===== config.mk =====
export PLATFORM = asap7
export DESIGN_NAME = alu_seq_flat
export DESIGN_NICKNAME = d
export VERILOG_FILES = /design/src/rtl/alu_seq_pkg.sv /design/src/rtl/alu_seq_if.sv /design/src/rtl/alu_seq_addsub.sv /design/src/rtl/alu_seq.sv /design/src/flat_wrapper.sv
export SDC_FILE = /design/constraint.sdc
export NUM_CORES = 1
export LEC_CHECK = 0
export BUFFER_PORTS_ARGS = -buffer_cell BUFx2_ASAP7_75t_R
export CORE_UTILIZATION = 45
export CORNER = BC
export DETAILED_ROUTE_END_ITERATION = 10
export PLACE_DENSITY_LB_ADDON = 0.15
export SYNTH_ARGS = -nofsm -noshare
export SYNTH_HDL_FRONTEND = slang
export SYNTH_SLANG_ARGS = --single-unit

===== constraint.sdc =====
# times in ps, capacitances in fF
create_clock -name clk -period 605 [get_ports clk]
set_clock_uncertainty 20 [all_clocks]
set_input_delay 30.25 -clock clk [delete_from_list [all_inputs] [get_ports clk]]
set_output_delay 30.25 -clock clk [all_outputs]
set_load 2 [all_outputs]

===== src/rtl/alu_seq_pkg.sv =====
// ============================================================================
// alu_seq_pkg : opcodes, flag bit positions and FSM encoding for alu_seq
// Revision    : 1.0
// ============================================================================
`default_nettype none

package alu_seq_pkg;

   localparam logic [3:0] OP_ADD = 4'd0;
   localparam logic [3:0] OP_SUB = 4'd1;
   localparam logic [3:0] OP_ADC = 4'd2;
   localparam logic [3:0] OP_SBB = 4'd3;
   localparam logic [3:0] OP_AND = 4'd4;
   localparam logic [3:0] OP_OR  = 4'd5;
   localparam logic [3:0] OP_XOR = 4'd6;
   localparam logic [3:0] OP_NOT = 4'd7;
   localparam logic [3:0] OP_SHL = 4'd8;
   localparam logic [3:0] OP_SHR = 4'd9;
   localparam logic [3:0] OP_ASR = 4'd10;
   localparam logic [3:0] OP_ROL = 4'd11;
   localparam logic [3:0] OP_MUL = 4'd12;
   localparam logic [3:0] OP_INC = 4'd13;
   localparam logic [3:0] OP_DEC = 4'd14;

   // flags vector is {C,Z,N,V}
   localparam int FLAG_C = 3;
   localparam int FLAG_Z = 2;
   localparam int FLAG_N = 1;
   localparam int FLAG_V = 0;

   typedef enum logic [1:0] {
      ST_IDLE  = 2'd0,
      ST_SHIFT = 2'd1,
      ST_MUL   = 2'd2
   } state_t;

endpackage

`default_nettype wire


===== src/rtl/alu_seq_if.sv =====
// ============================================================================
// alu_seq_if : controller <-> ALU bus and handshake bundle
// Revision   : 1.0
// ============================================================================
`default_nettype none

interface alu_seq_if #(
   parameter int WIDTH = 8
);
   logic [3:0]       op;
   logic             start;
   logic             rega_write_enable;
   logic             regb_write_enable;
   logic             alu_enable;
   logic             rega_enable;
   logic             regb_enable;
   logic             hi_enable;
   logic [WIDTH-1:0] bus_in;
   logic [WIDTH-1:0] bus_out;
   logic             busy;
   logic             done;
   logic [3:0]       flags;
   logic             carry_out;

   modport master (
      output op, start, rega_write_enable, regb_write_enable,
             alu_enable, rega_enable, regb_enable, hi_enable, bus_in,
      input  bus_out, busy, done, flags, carry_out
   );

   modport slave (
      input  op, start, rega_write_enable, regb_write_enable,
             alu_enable, rega_enable, regb_enable, hi_enable, bus_in,
      output bus_out, busy, done, flags, carry_out
   );
endinterface

`default_nettype wire


===== src/rtl/alu_seq_addsub.sv =====
// ============================================================================
// alu_seq_addsub : combinational ripple adder with optional b inversion
// Revision       : 1.0
// ============================================================================
`default_nettype none

module alu_seq_addsub #(
   parameter int WIDTH = 8
) (
   input  logic [WIDTH-1:0] a,
   input  logic [WIDTH-1:0] b,
   input  logic             cin,
   input  logic             invert_b,
   output logic [WIDTH-1:0] sum,
   output logic             cout,
   output logic             ovf
);

   logic [WIDTH-1:0] bb;

   always_comb begin
      logic c;
      bb  = invert_b ? ~b : b;
      sum = '0;
      c   = cin;
      for (int i = 0; i < WIDTH; i++) begin
         sum[i] = a[i] ^ bb[i] ^ c;
         c      = (a[i] & bb[i]) | (c & (a[i] ^ bb[i]));
      end
      cout = c;
      // overflow: both addends share a sign that the sum does not
      ovf  = (a[WIDTH-1] == bb[WIDTH-1]) && (sum[WIDTH-1] != a[WIDTH-1]);
   end

endmodule

`default_nettype wire


===== src/rtl/alu_seq.sv =====
// ============================================================================
// alu_seq : bus ALU with flags, multi-cycle shifts and shift-add multiplier
// Revision: 1.0
// ============================================================================
`default_nettype none

module alu_seq
   import alu_seq_pkg::*;
#(
   parameter int WIDTH = 8
) (
   input  logic      clk,
   input  logic      rst,
   alu_seq_if.slave  bus
);

   localparam int SHW = $clog2(WIDTH);
   localparam int CW  = SHW + 1;

   state_t           state, state_nx;
   logic [WIDTH-1:0] a_q, b_q, res_q, hi_q;
   logic [3:0]       flags_q;
   logic             done_q;

   logic [3:0]       wop_q, wop_nx;
   logic [WIDTH-1:0] wval_q, wval_nx, wmc_q, wmc_nx, wacc_q, wacc_nx;
   logic [CW-1:0]    cnt_q, cnt_nx;

   logic             commit, hi_wr, done_nx;
   logic [WIDTH-1:0] res_nx, hi_nx;
   logic [3:0]       flags_nx;

   logic [WIDTH-1:0] add_a, add_b, add_sum;
   logic             add_cin, add_inv, add_cout, add_ovf;
   logic [WIDTH:0]   sh_step, mul_ext;
   logic [2*WIDTH-1:0] prod;
   logic [SHW-1:0]   amt;

   assign amt = b_q[SHW-1:0];

   // one-bit shift step, returns {bit_out, shifted_value}
   function automatic logic [WIDTH:0] shift1(input logic [3:0] sop, input logic [WIDTH-1:0] v);
      case (sop)
         OP_SHL:  return {v[WIDTH-1], v[WIDTH-2:0], 1'b0};
         OP_SHR:  return {v[0], 1'b0, v[WIDTH-1:1]};
         OP_ASR:  return {v[0], v[WIDTH-1], v[WIDTH-1:1]};
         default: return {v[WIDTH-1], v[WIDTH-2:0], v[WIDTH-1]};
      endcase
   endfunction

   alu_seq_addsub #(.WIDTH(WIDTH)) u_addsub (
      .a        (add_a),
      .b        (add_b),
      .cin      (add_cin),
      .invert_b (add_inv),
      .sum      (add_sum),
      .cout     (add_cout),
      .ovf      (add_ovf)
   );

   always_comb begin
      add_a   = a_q;
      add_b   = b_q;
      add_cin = 1'b0;
      add_inv = 1'b0;
      if (state == ST_MUL) begin
         add_a = wacc_q;
         add_b = wmc_q;
      end else begin
         case (bus.op)
            OP_SUB:  begin add_inv = 1'b1; add_cin = 1'b1; end
            OP_ADC:  add_cin = flags_q[FLAG_C];
            OP_SBB:  begin add_inv = 1'b1; add_cin = flags_q[FLAG_C]; end
            OP_INC:  begin add_b = '0; add_cin = 1'b1; end
            OP_DEC:  begin add_b = '0; add_inv = 1'b1; end
            default: ;
         endcase
      end
   end

   always_comb begin
      state_nx = state;
      wop_nx   = wop_q;
      wval_nx  = wval_q;
      wmc_nx   = wmc_q;
      wacc_nx  = wacc_q;
      cnt_nx   = cnt_q;
      commit   = 1'b0;
      hi_wr    = 1'b0;
      done_nx  = 1'b0;
      res_nx   = res_q;
      hi_nx    = hi_q;
      flags_nx = flags_q;
      prod     = '0;
      sh_step  = shift1(wop_q, wval_q);
      mul_ext  = wval_q[0] ? {add_cout, add_sum} : {1'b0, wacc_q};

      case (state)
         ST_IDLE: begin
            if (bus.start) begin
               case (bus.op)
                  OP_ADD, OP_SUB, OP_ADC, OP_SBB, OP_INC, OP_DEC: begin
                     commit           = 1'b1;
                     res_nx           = add_sum;
                     flags_nx[FLAG_C] = add_cout;
                     flags_nx[FLAG_V] = add_ovf;
                  end
                  OP_AND, OP_OR, OP_XOR, OP_NOT: begin
                     commit           = 1'b1;
                     flags_nx[FLAG_C] = 1'b0;
                     flags_nx[FLAG_V] = 1'b0;
                     case (bus.op)
                        OP_AND:  res_nx = a_q & b_q;
                        OP_OR:   res_nx = a_q | b_q;
                        OP_XOR:  res_nx = a_q ^ b_q;
                        default: res_nx = ~a_q;
                     endcase
                  end
                  OP_SHL, OP_SHR, OP_ASR, OP_ROL: begin
                     if (amt == '0) begin
                        commit           = 1'b1;
                        res_nx           = a_q;
                        flags_nx[FLAG_C] = 1'b0;
                        flags_nx[FLAG_V] = 1'b0;
                     end else begin
                        state_nx = ST_SHIFT;
                        wop_nx   = bus.op;
                        wval_nx  = a_q;
                        cnt_nx   = {1'b0, amt};
                     end
                  end
                  OP_MUL: begin
                     state_nx = ST_MUL;
                     wacc_nx  = '0;
                     wval_nx  = b_q;
                     wmc_nx   = a_q;
                     cnt_nx   = CW'(WIDTH);
                  end
                  default: ;
               endcase
               done_nx = (state_nx == ST_IDLE);
            end
         end
         ST_SHIFT: begin
            wval_nx = sh_step[WIDTH-1:0];
            cnt_nx  = cnt_q - CW'(1);
            if (cnt_q == CW'(1)) begin
               state_nx         = ST_IDLE;
               commit           = 1'b1;
               done_nx          = 1'b1;
               res_nx           = sh_step[WIDTH-1:0];
               flags_nx[FLAG_C] = sh_step[WIDTH];
               flags_nx[FLAG_V] = 1'b0;
            end
         end
         ST_MUL: begin
            // accumulate-then-shift: {acc,multiplier} becomes the product after WIDTH steps
            {wacc_nx, wval_nx} = {mul_ext, wval_q[WIDTH-1:1]};
            cnt_nx             = cnt_q - CW'(1);
            if (cnt_q == CW'(1)) begin
               prod             = {wacc_nx, wval_nx};
               state_nx         = ST_IDLE;
               commit           = 1'b1;
               hi_wr            = 1'b1;
               done_nx          = 1'b1;
               res_nx           = wval_nx;
               hi_nx            = wacc_nx;
               flags_nx[FLAG_C] = (wacc_nx != '0);
               flags_nx[FLAG_V] = (wacc_nx != '0);
               flags_nx[FLAG_Z] = (prod == '0);
               flags_nx[FLAG_N] = prod[2*WIDTH-1];
            end
         end
         default: state_nx = ST_IDLE;
      endcase

      if (commit && !hi_wr) begin
         flags_nx[FLAG_Z] = (res_nx == '0);
         flags_nx[FLAG_N] = res_nx[WIDTH-1];
      end
   end

   always_ff @(posedge clk or negedge rst) begin
      if (!rst) state <= ST_IDLE;
      else      state <= state_nx;
   end

   always_ff @(posedge clk or negedge rst) begin
      if (!rst) begin
         a_q     <= '0;
         b_q     <= '0;
         res_q   <= '0;
         hi_q    <= '0;
         flags_q <= '0;
         done_q  <= 1'b0;
         wop_q   <= '0;
         wval_q  <= '0;
         wmc_q   <= '0;
         wacc_q  <= '0;
         cnt_q   <= '0;
      end else begin
         done_q <= done_nx;
         wop_q  <= wop_nx;
         wval_q <= wval_nx;
         wmc_q  <= wmc_nx;
         wacc_q <= wacc_nx;
         cnt_q  <= cnt_nx;
         if (commit) begin
            res_q   <= res_nx;
            flags_q <= flags_nx;
         end
         if (hi_wr) hi_q <= hi_nx;
         if (state == ST_IDLE) begin
            if (bus.rega_write_enable)      a_q <= bus.bus_in;
            else if (bus.regb_write_enable) b_q <= bus.bus_in;
         end
      end
   end

   always_comb begin
      if (bus.alu_enable)       bus.bus_out = res_q;
      else if (bus.rega_enable) bus.bus_out = a_q;
      else if (bus.regb_enable) bus.bus_out = b_q;
      else if (bus.hi_enable)   bus.bus_out = hi_q;
      else                      bus.bus_out = {WIDTH{1'b1}};
   end

   assign bus.busy      = (state != ST_IDLE);
   assign bus.done      = done_q;
   assign bus.flags     = flags_q;
   assign bus.carry_out = flags_q[FLAG_C];

endmodule

`default_nettype wire


===== src/flat_wrapper.sv =====
// flat-port wrapper written by rule: the top's interface ports become plain ports
module alu_seq_flat import alu_seq_pkg::*;
#(
   parameter int WIDTH = 8
)
  (clk, rst, bus_op, bus_start, bus_rega_write_enable, bus_regb_write_enable, bus_alu_enable, bus_rega_enable, bus_regb_enable, bus_hi_enable, bus_bus_in, bus_bus_out, bus_busy, bus_done, bus_flags, bus_carry_out);
  alu_seq_if #(.WIDTH(WIDTH)) bus_i ();
  input  logic clk;
  input  logic rst;
  input wire logic [$bits(bus_i.op)-1:0] bus_op;
  input wire logic [$bits(bus_i.start)-1:0] bus_start;
  input wire logic [$bits(bus_i.rega_write_enable)-1:0] bus_rega_write_enable;
  input wire logic [$bits(bus_i.regb_write_enable)-1:0] bus_regb_write_enable;
  input wire logic [$bits(bus_i.alu_enable)-1:0] bus_alu_enable;
  input wire logic [$bits(bus_i.rega_enable)-1:0] bus_rega_enable;
  input wire logic [$bits(bus_i.regb_enable)-1:0] bus_regb_enable;
  input wire logic [$bits(bus_i.hi_enable)-1:0] bus_hi_enable;
  input wire logic [$bits(bus_i.bus_in)-1:0] bus_bus_in;
  output wire logic [$bits(bus_i.bus_out)-1:0] bus_bus_out;
  output wire logic [$bits(bus_i.busy)-1:0] bus_busy;
  output wire logic [$bits(bus_i.done)-1:0] bus_done;
  output wire logic [$bits(bus_i.flags)-1:0] bus_flags;
  output wire logic [$bits(bus_i.carry_out)-1:0] bus_carry_out;
  assign bus_i.op = bus_op;
  assign bus_i.start = bus_start;
  assign bus_i.rega_write_enable = bus_rega_write_enable;
  assign bus_i.regb_write_enable = bus_regb_write_enable;
  assign bus_i.alu_enable = bus_alu_enable;
  assign bus_i.rega_enable = bus_rega_enable;
  assign bus_i.regb_enable = bus_regb_enable;
  assign bus_i.hi_enable = bus_hi_enable;
  assign bus_i.bus_in = bus_bus_in;
  assign bus_bus_out = bus_i.bus_out;
  assign bus_busy = bus_i.busy;
  assign bus_done = bus_i.done;
  assign bus_flags = bus_i.flags;
  assign bus_carry_out = bus_i.carry_out;
  alu_seq #(.WIDTH(WIDTH)) u_core (.clk(clk), .rst(rst), .bus(bus_i));
endmodule

==> flow_summary.json <==
{
  "fin_setup_tns_ps": 0,
  "netlist.area_leader.share": 0.3351,
  "clock.fmax_mhz": 1766,
  "p_leak_uw": 0.04508,
  "grt_pass1_vias": 5695,
  "wl_m2_um": 767,
  "ys_seq_area_frac": 0.3351,
  "r2r_slack_ps": 39,
  "drt-vias-per-instance": 7.858,
  "outcome": "completed",
  "wl_per_cell_um": 2.528,
  "ys_seq_elements": 71,
  "synth_area_um2": 80.32,
  "place.detailed.hpwl_um": 1544,
  "startpoint_type": "flop",
  "drtAntennaViolNets": 0,
  "cts-htree-levels": 3,
  "path_class": "reg2reg",
  "wirelength_um": 2098,
  "rsz0062_at_grt": "no",
  "grt_usage": 0.1101,
  "dr_wl_m3_um": 1039,
  "numCtsBuffers": 9,
  "grt_pass1_wl_um": 3158,
  "holdCritStartpoint": "bus_rega_write_enable",
  "min_to": "u_core.a_q[2]",
  "critPathArrivalTime_ps": 580,
  "insertedDiodeCount": 0,
  "cp_max_fo": 14,
  "io_pins": 36,
  "report.final.setup_viol": 0,
  "gp_congestion": 0.6199,
  "vias": 6522,
  "r2r_start": "u_core.state[1]",
  "post_cts_resized": 0,
  "drc": 0,
  "final-hold-violation-count": 0,
  "ys_types": 44,
  "ys_top_cells_by_area": "DFFASRHQNx1, AO21x1, OA21x2",
  "initial_core_util": 0.4570,
  "syn_inst": 617,
  "ff2ff_path_depth": 23,
  "cp.required_ps": 619,
  "synth-warning-count": 1,
  "nNetsFinal": 757,
  "r2r-end": "u_core.bus.flags[2]",
  "synth_ff_type": "DFFASRHQNx1",
  "path_clk_slew_ps": 17,
  "hp-class": "in2reg",
  "syn_avg_cell_area_um2": 0.1302,
  "rows": 49,
  "maxCapViolations": 0,
  "cellPowerDensity_mw_per_mm2": 15820,
  "wl_m4_um": 237,
  "finalPower_uw": 1425,
  "synth_largest_area_cell": "DFFASRHQNx1",
  "grt_max_degree": 72,
  "drive_gt1_frac": 0.2951,
  "coreArea_um2": 175.7,
  "first_iter_violations": 253,
  "min_path_cells": 4,
  "fp.dieW_um": 15.36,
  "grt_overflow_total": 0,
  "maxSlewHeadroom": 0.2282,
  "startpoint": "u_core.state[1]",
  "die_h_um": 15.36,
  "peakVddDrop_mv": 3.366,
  "cts_max_path_buffers": 2,
  "insertion_delay_ps": 49,
  "die-area_um2": 235.9,
  "syn2layout_area_growth_pct": 12.13,
  "maxSlewViolCount": 0,
  "postSynth.asyncResetShare": 1.000,
  "clock-sinks": 71,
  "cts_root_buf": "BUFx4",
  "fin_crit_ps": 566.1,
  "synth.most_common_cell": "AO21x1",
  "fin_crit_sh": 0.9357,
  "worstSetupEndpointType": "flop",
  "portBuffers": 35,
  "synthTopCellsByCount": "AO21x1, DFFASRHQNx1, INVx1",
  "worst_pin_slew_ps": 247.0,
  "firstDrtPassIters": 4,
  "cts_tree": "done"
}
## area by class of cell
| cell class | instances | area [µm²] |
|---|---|---|
| Clock buffer | 14 | 1.910 |
| Clock inverter | 1 | 0.08748 |
| Fill cell | 941 | 85.69 |
| Inverter | 54 | 2.377 |
| Multi-Input combinational cell | 447 | 47.27 |
| Sequential cell | 71 | 26.91 |
| Tap cell | 98 | 2.858 |
| Tie cell | 71 | 3.106 |
| Timing Repair Buffer | 74 | 5.540 |
## logic make-up after synthesis
logic type | after synthesis | synth area share
flip-flops | 71 | 0.3351
buffers and inverters | 98 | 0.07588
adder cells (fa/ha/maj) | 9 | 0.02196
other | 1 | 0.0005446
AO/OA/AOI/OAI | 238 | 0.3373
AND/OR/NAND/NOR | 197 | 0.2231
XOR/XNOR | 3 | 0.006172
## layout by cell type, fill, tap and decap left out, drive strengths merged, types with 2 or more instances in the layout
cell and count:
BUF 88, AO21 84, DFFASRHQN 71, TIEHI 71
INV 55, NAND2 51, OA21 45, NOR2 39
AND3 34, AND2 32, OA211 24, OR3 18
OAI21 14, AOI21 14, AOI211 13, AO32 10
OAI22 10, AND4 8, FA 8, AO221 7
OR4 6, AO211 4, AND5 3, OR2 3
AOI22 3, OA31 3, XOR2 2, OA22 2
OA33 2, NAND3 2
## power by group
| part | total (µW) | leakage (µW) | switching, µW | internal [µW] |
|---|---|---|---|---|
| Clock | 145 | 0.00166 | 64.0 | 80.7 |
| Sequential | 417 | 0.00833 | 118 | 299 |
| Combinational | 863 | 0.0351 | 462 | 401 |
## flip-flops by register name, summed over array words and instances (netlist names)
name              flops
u_core.hi_q           8
u_core.wmc_q          8
u_core.wval_q         8
u_core.bus.flags      4
u_core.a_q            8
u_core.b_q            8
u_core.bus.done       1
u_core.res_q          8
u_core.wop_q          4
u_core.wacc_q         8
u_core.state          2
u_core.cnt_q          4
## worst max path at each step
stage                               end  slack, ps  cells past startpoint
floorplan           u_core.bus.flags[2]         33                     24
global placement    u_core.bus.flags[2]         36                     26
detailed placement  u_core.bus.flags[2]         29                     26
CTS                 u_core.bus.flags[2]         41                     23
global route        u_core.bus.flags[2]         19                     23
finish              u_core.bus.flags[2]         39                     23
## timing repair
item	CTS	global route
setup buffers	0	0
hold endpoints to repair	19	0
hold buffers	29	0
## per-layer routing
layer / share of wire / global-route usage / up-vias
M4: 0.11 / 0.02419 / 50
M6: 0.0019 / 0 / 0
M1: - / - / 2325
M7: 0 / 0 / -
M3: 0.50 / 0.2191 / 515
M2: 0.37 / 0.2672 / 3628
M5: 0.023 / 0.02640 / 4
## through the flow
stage	setup WS [ps]	cell area [µm²]	hold WS, ps	instances	util
floorplan	32.64	83.38	-6.654	687	-
global placement	35.91	85.95	18.50	786	0.4890
detailed placement	28.99	85.95	18.56	786	0.4890
CTS	41.16	90.06	3.156	830	0.5124
global route	19.41	90.06	2.776	830	0.5124
finish	38.88	90.06	4.804	830	0.5124
## worst max-delay path, stage by stage (launching register included)
cell,delay [ps]
DFFASRHQNx1,44
INVx1,11
NAND2x1,35
BUFx3,37
AO21x1,24
FAx1,20
FAx1,20
INVx1,13
FAx1,17
INVx1,12
FAx1,17
INVx1,13
FAx1,18
INVx1,13
FAx1,17
INVx1,13
FAx1,28
INVx1,17
FAx1,44
OA222x2,34
AOI21x1,8
OR4x2,31
OR5x1,29
AOI22x1,11
Note: power is estimated with default switching activity, not from simulation.
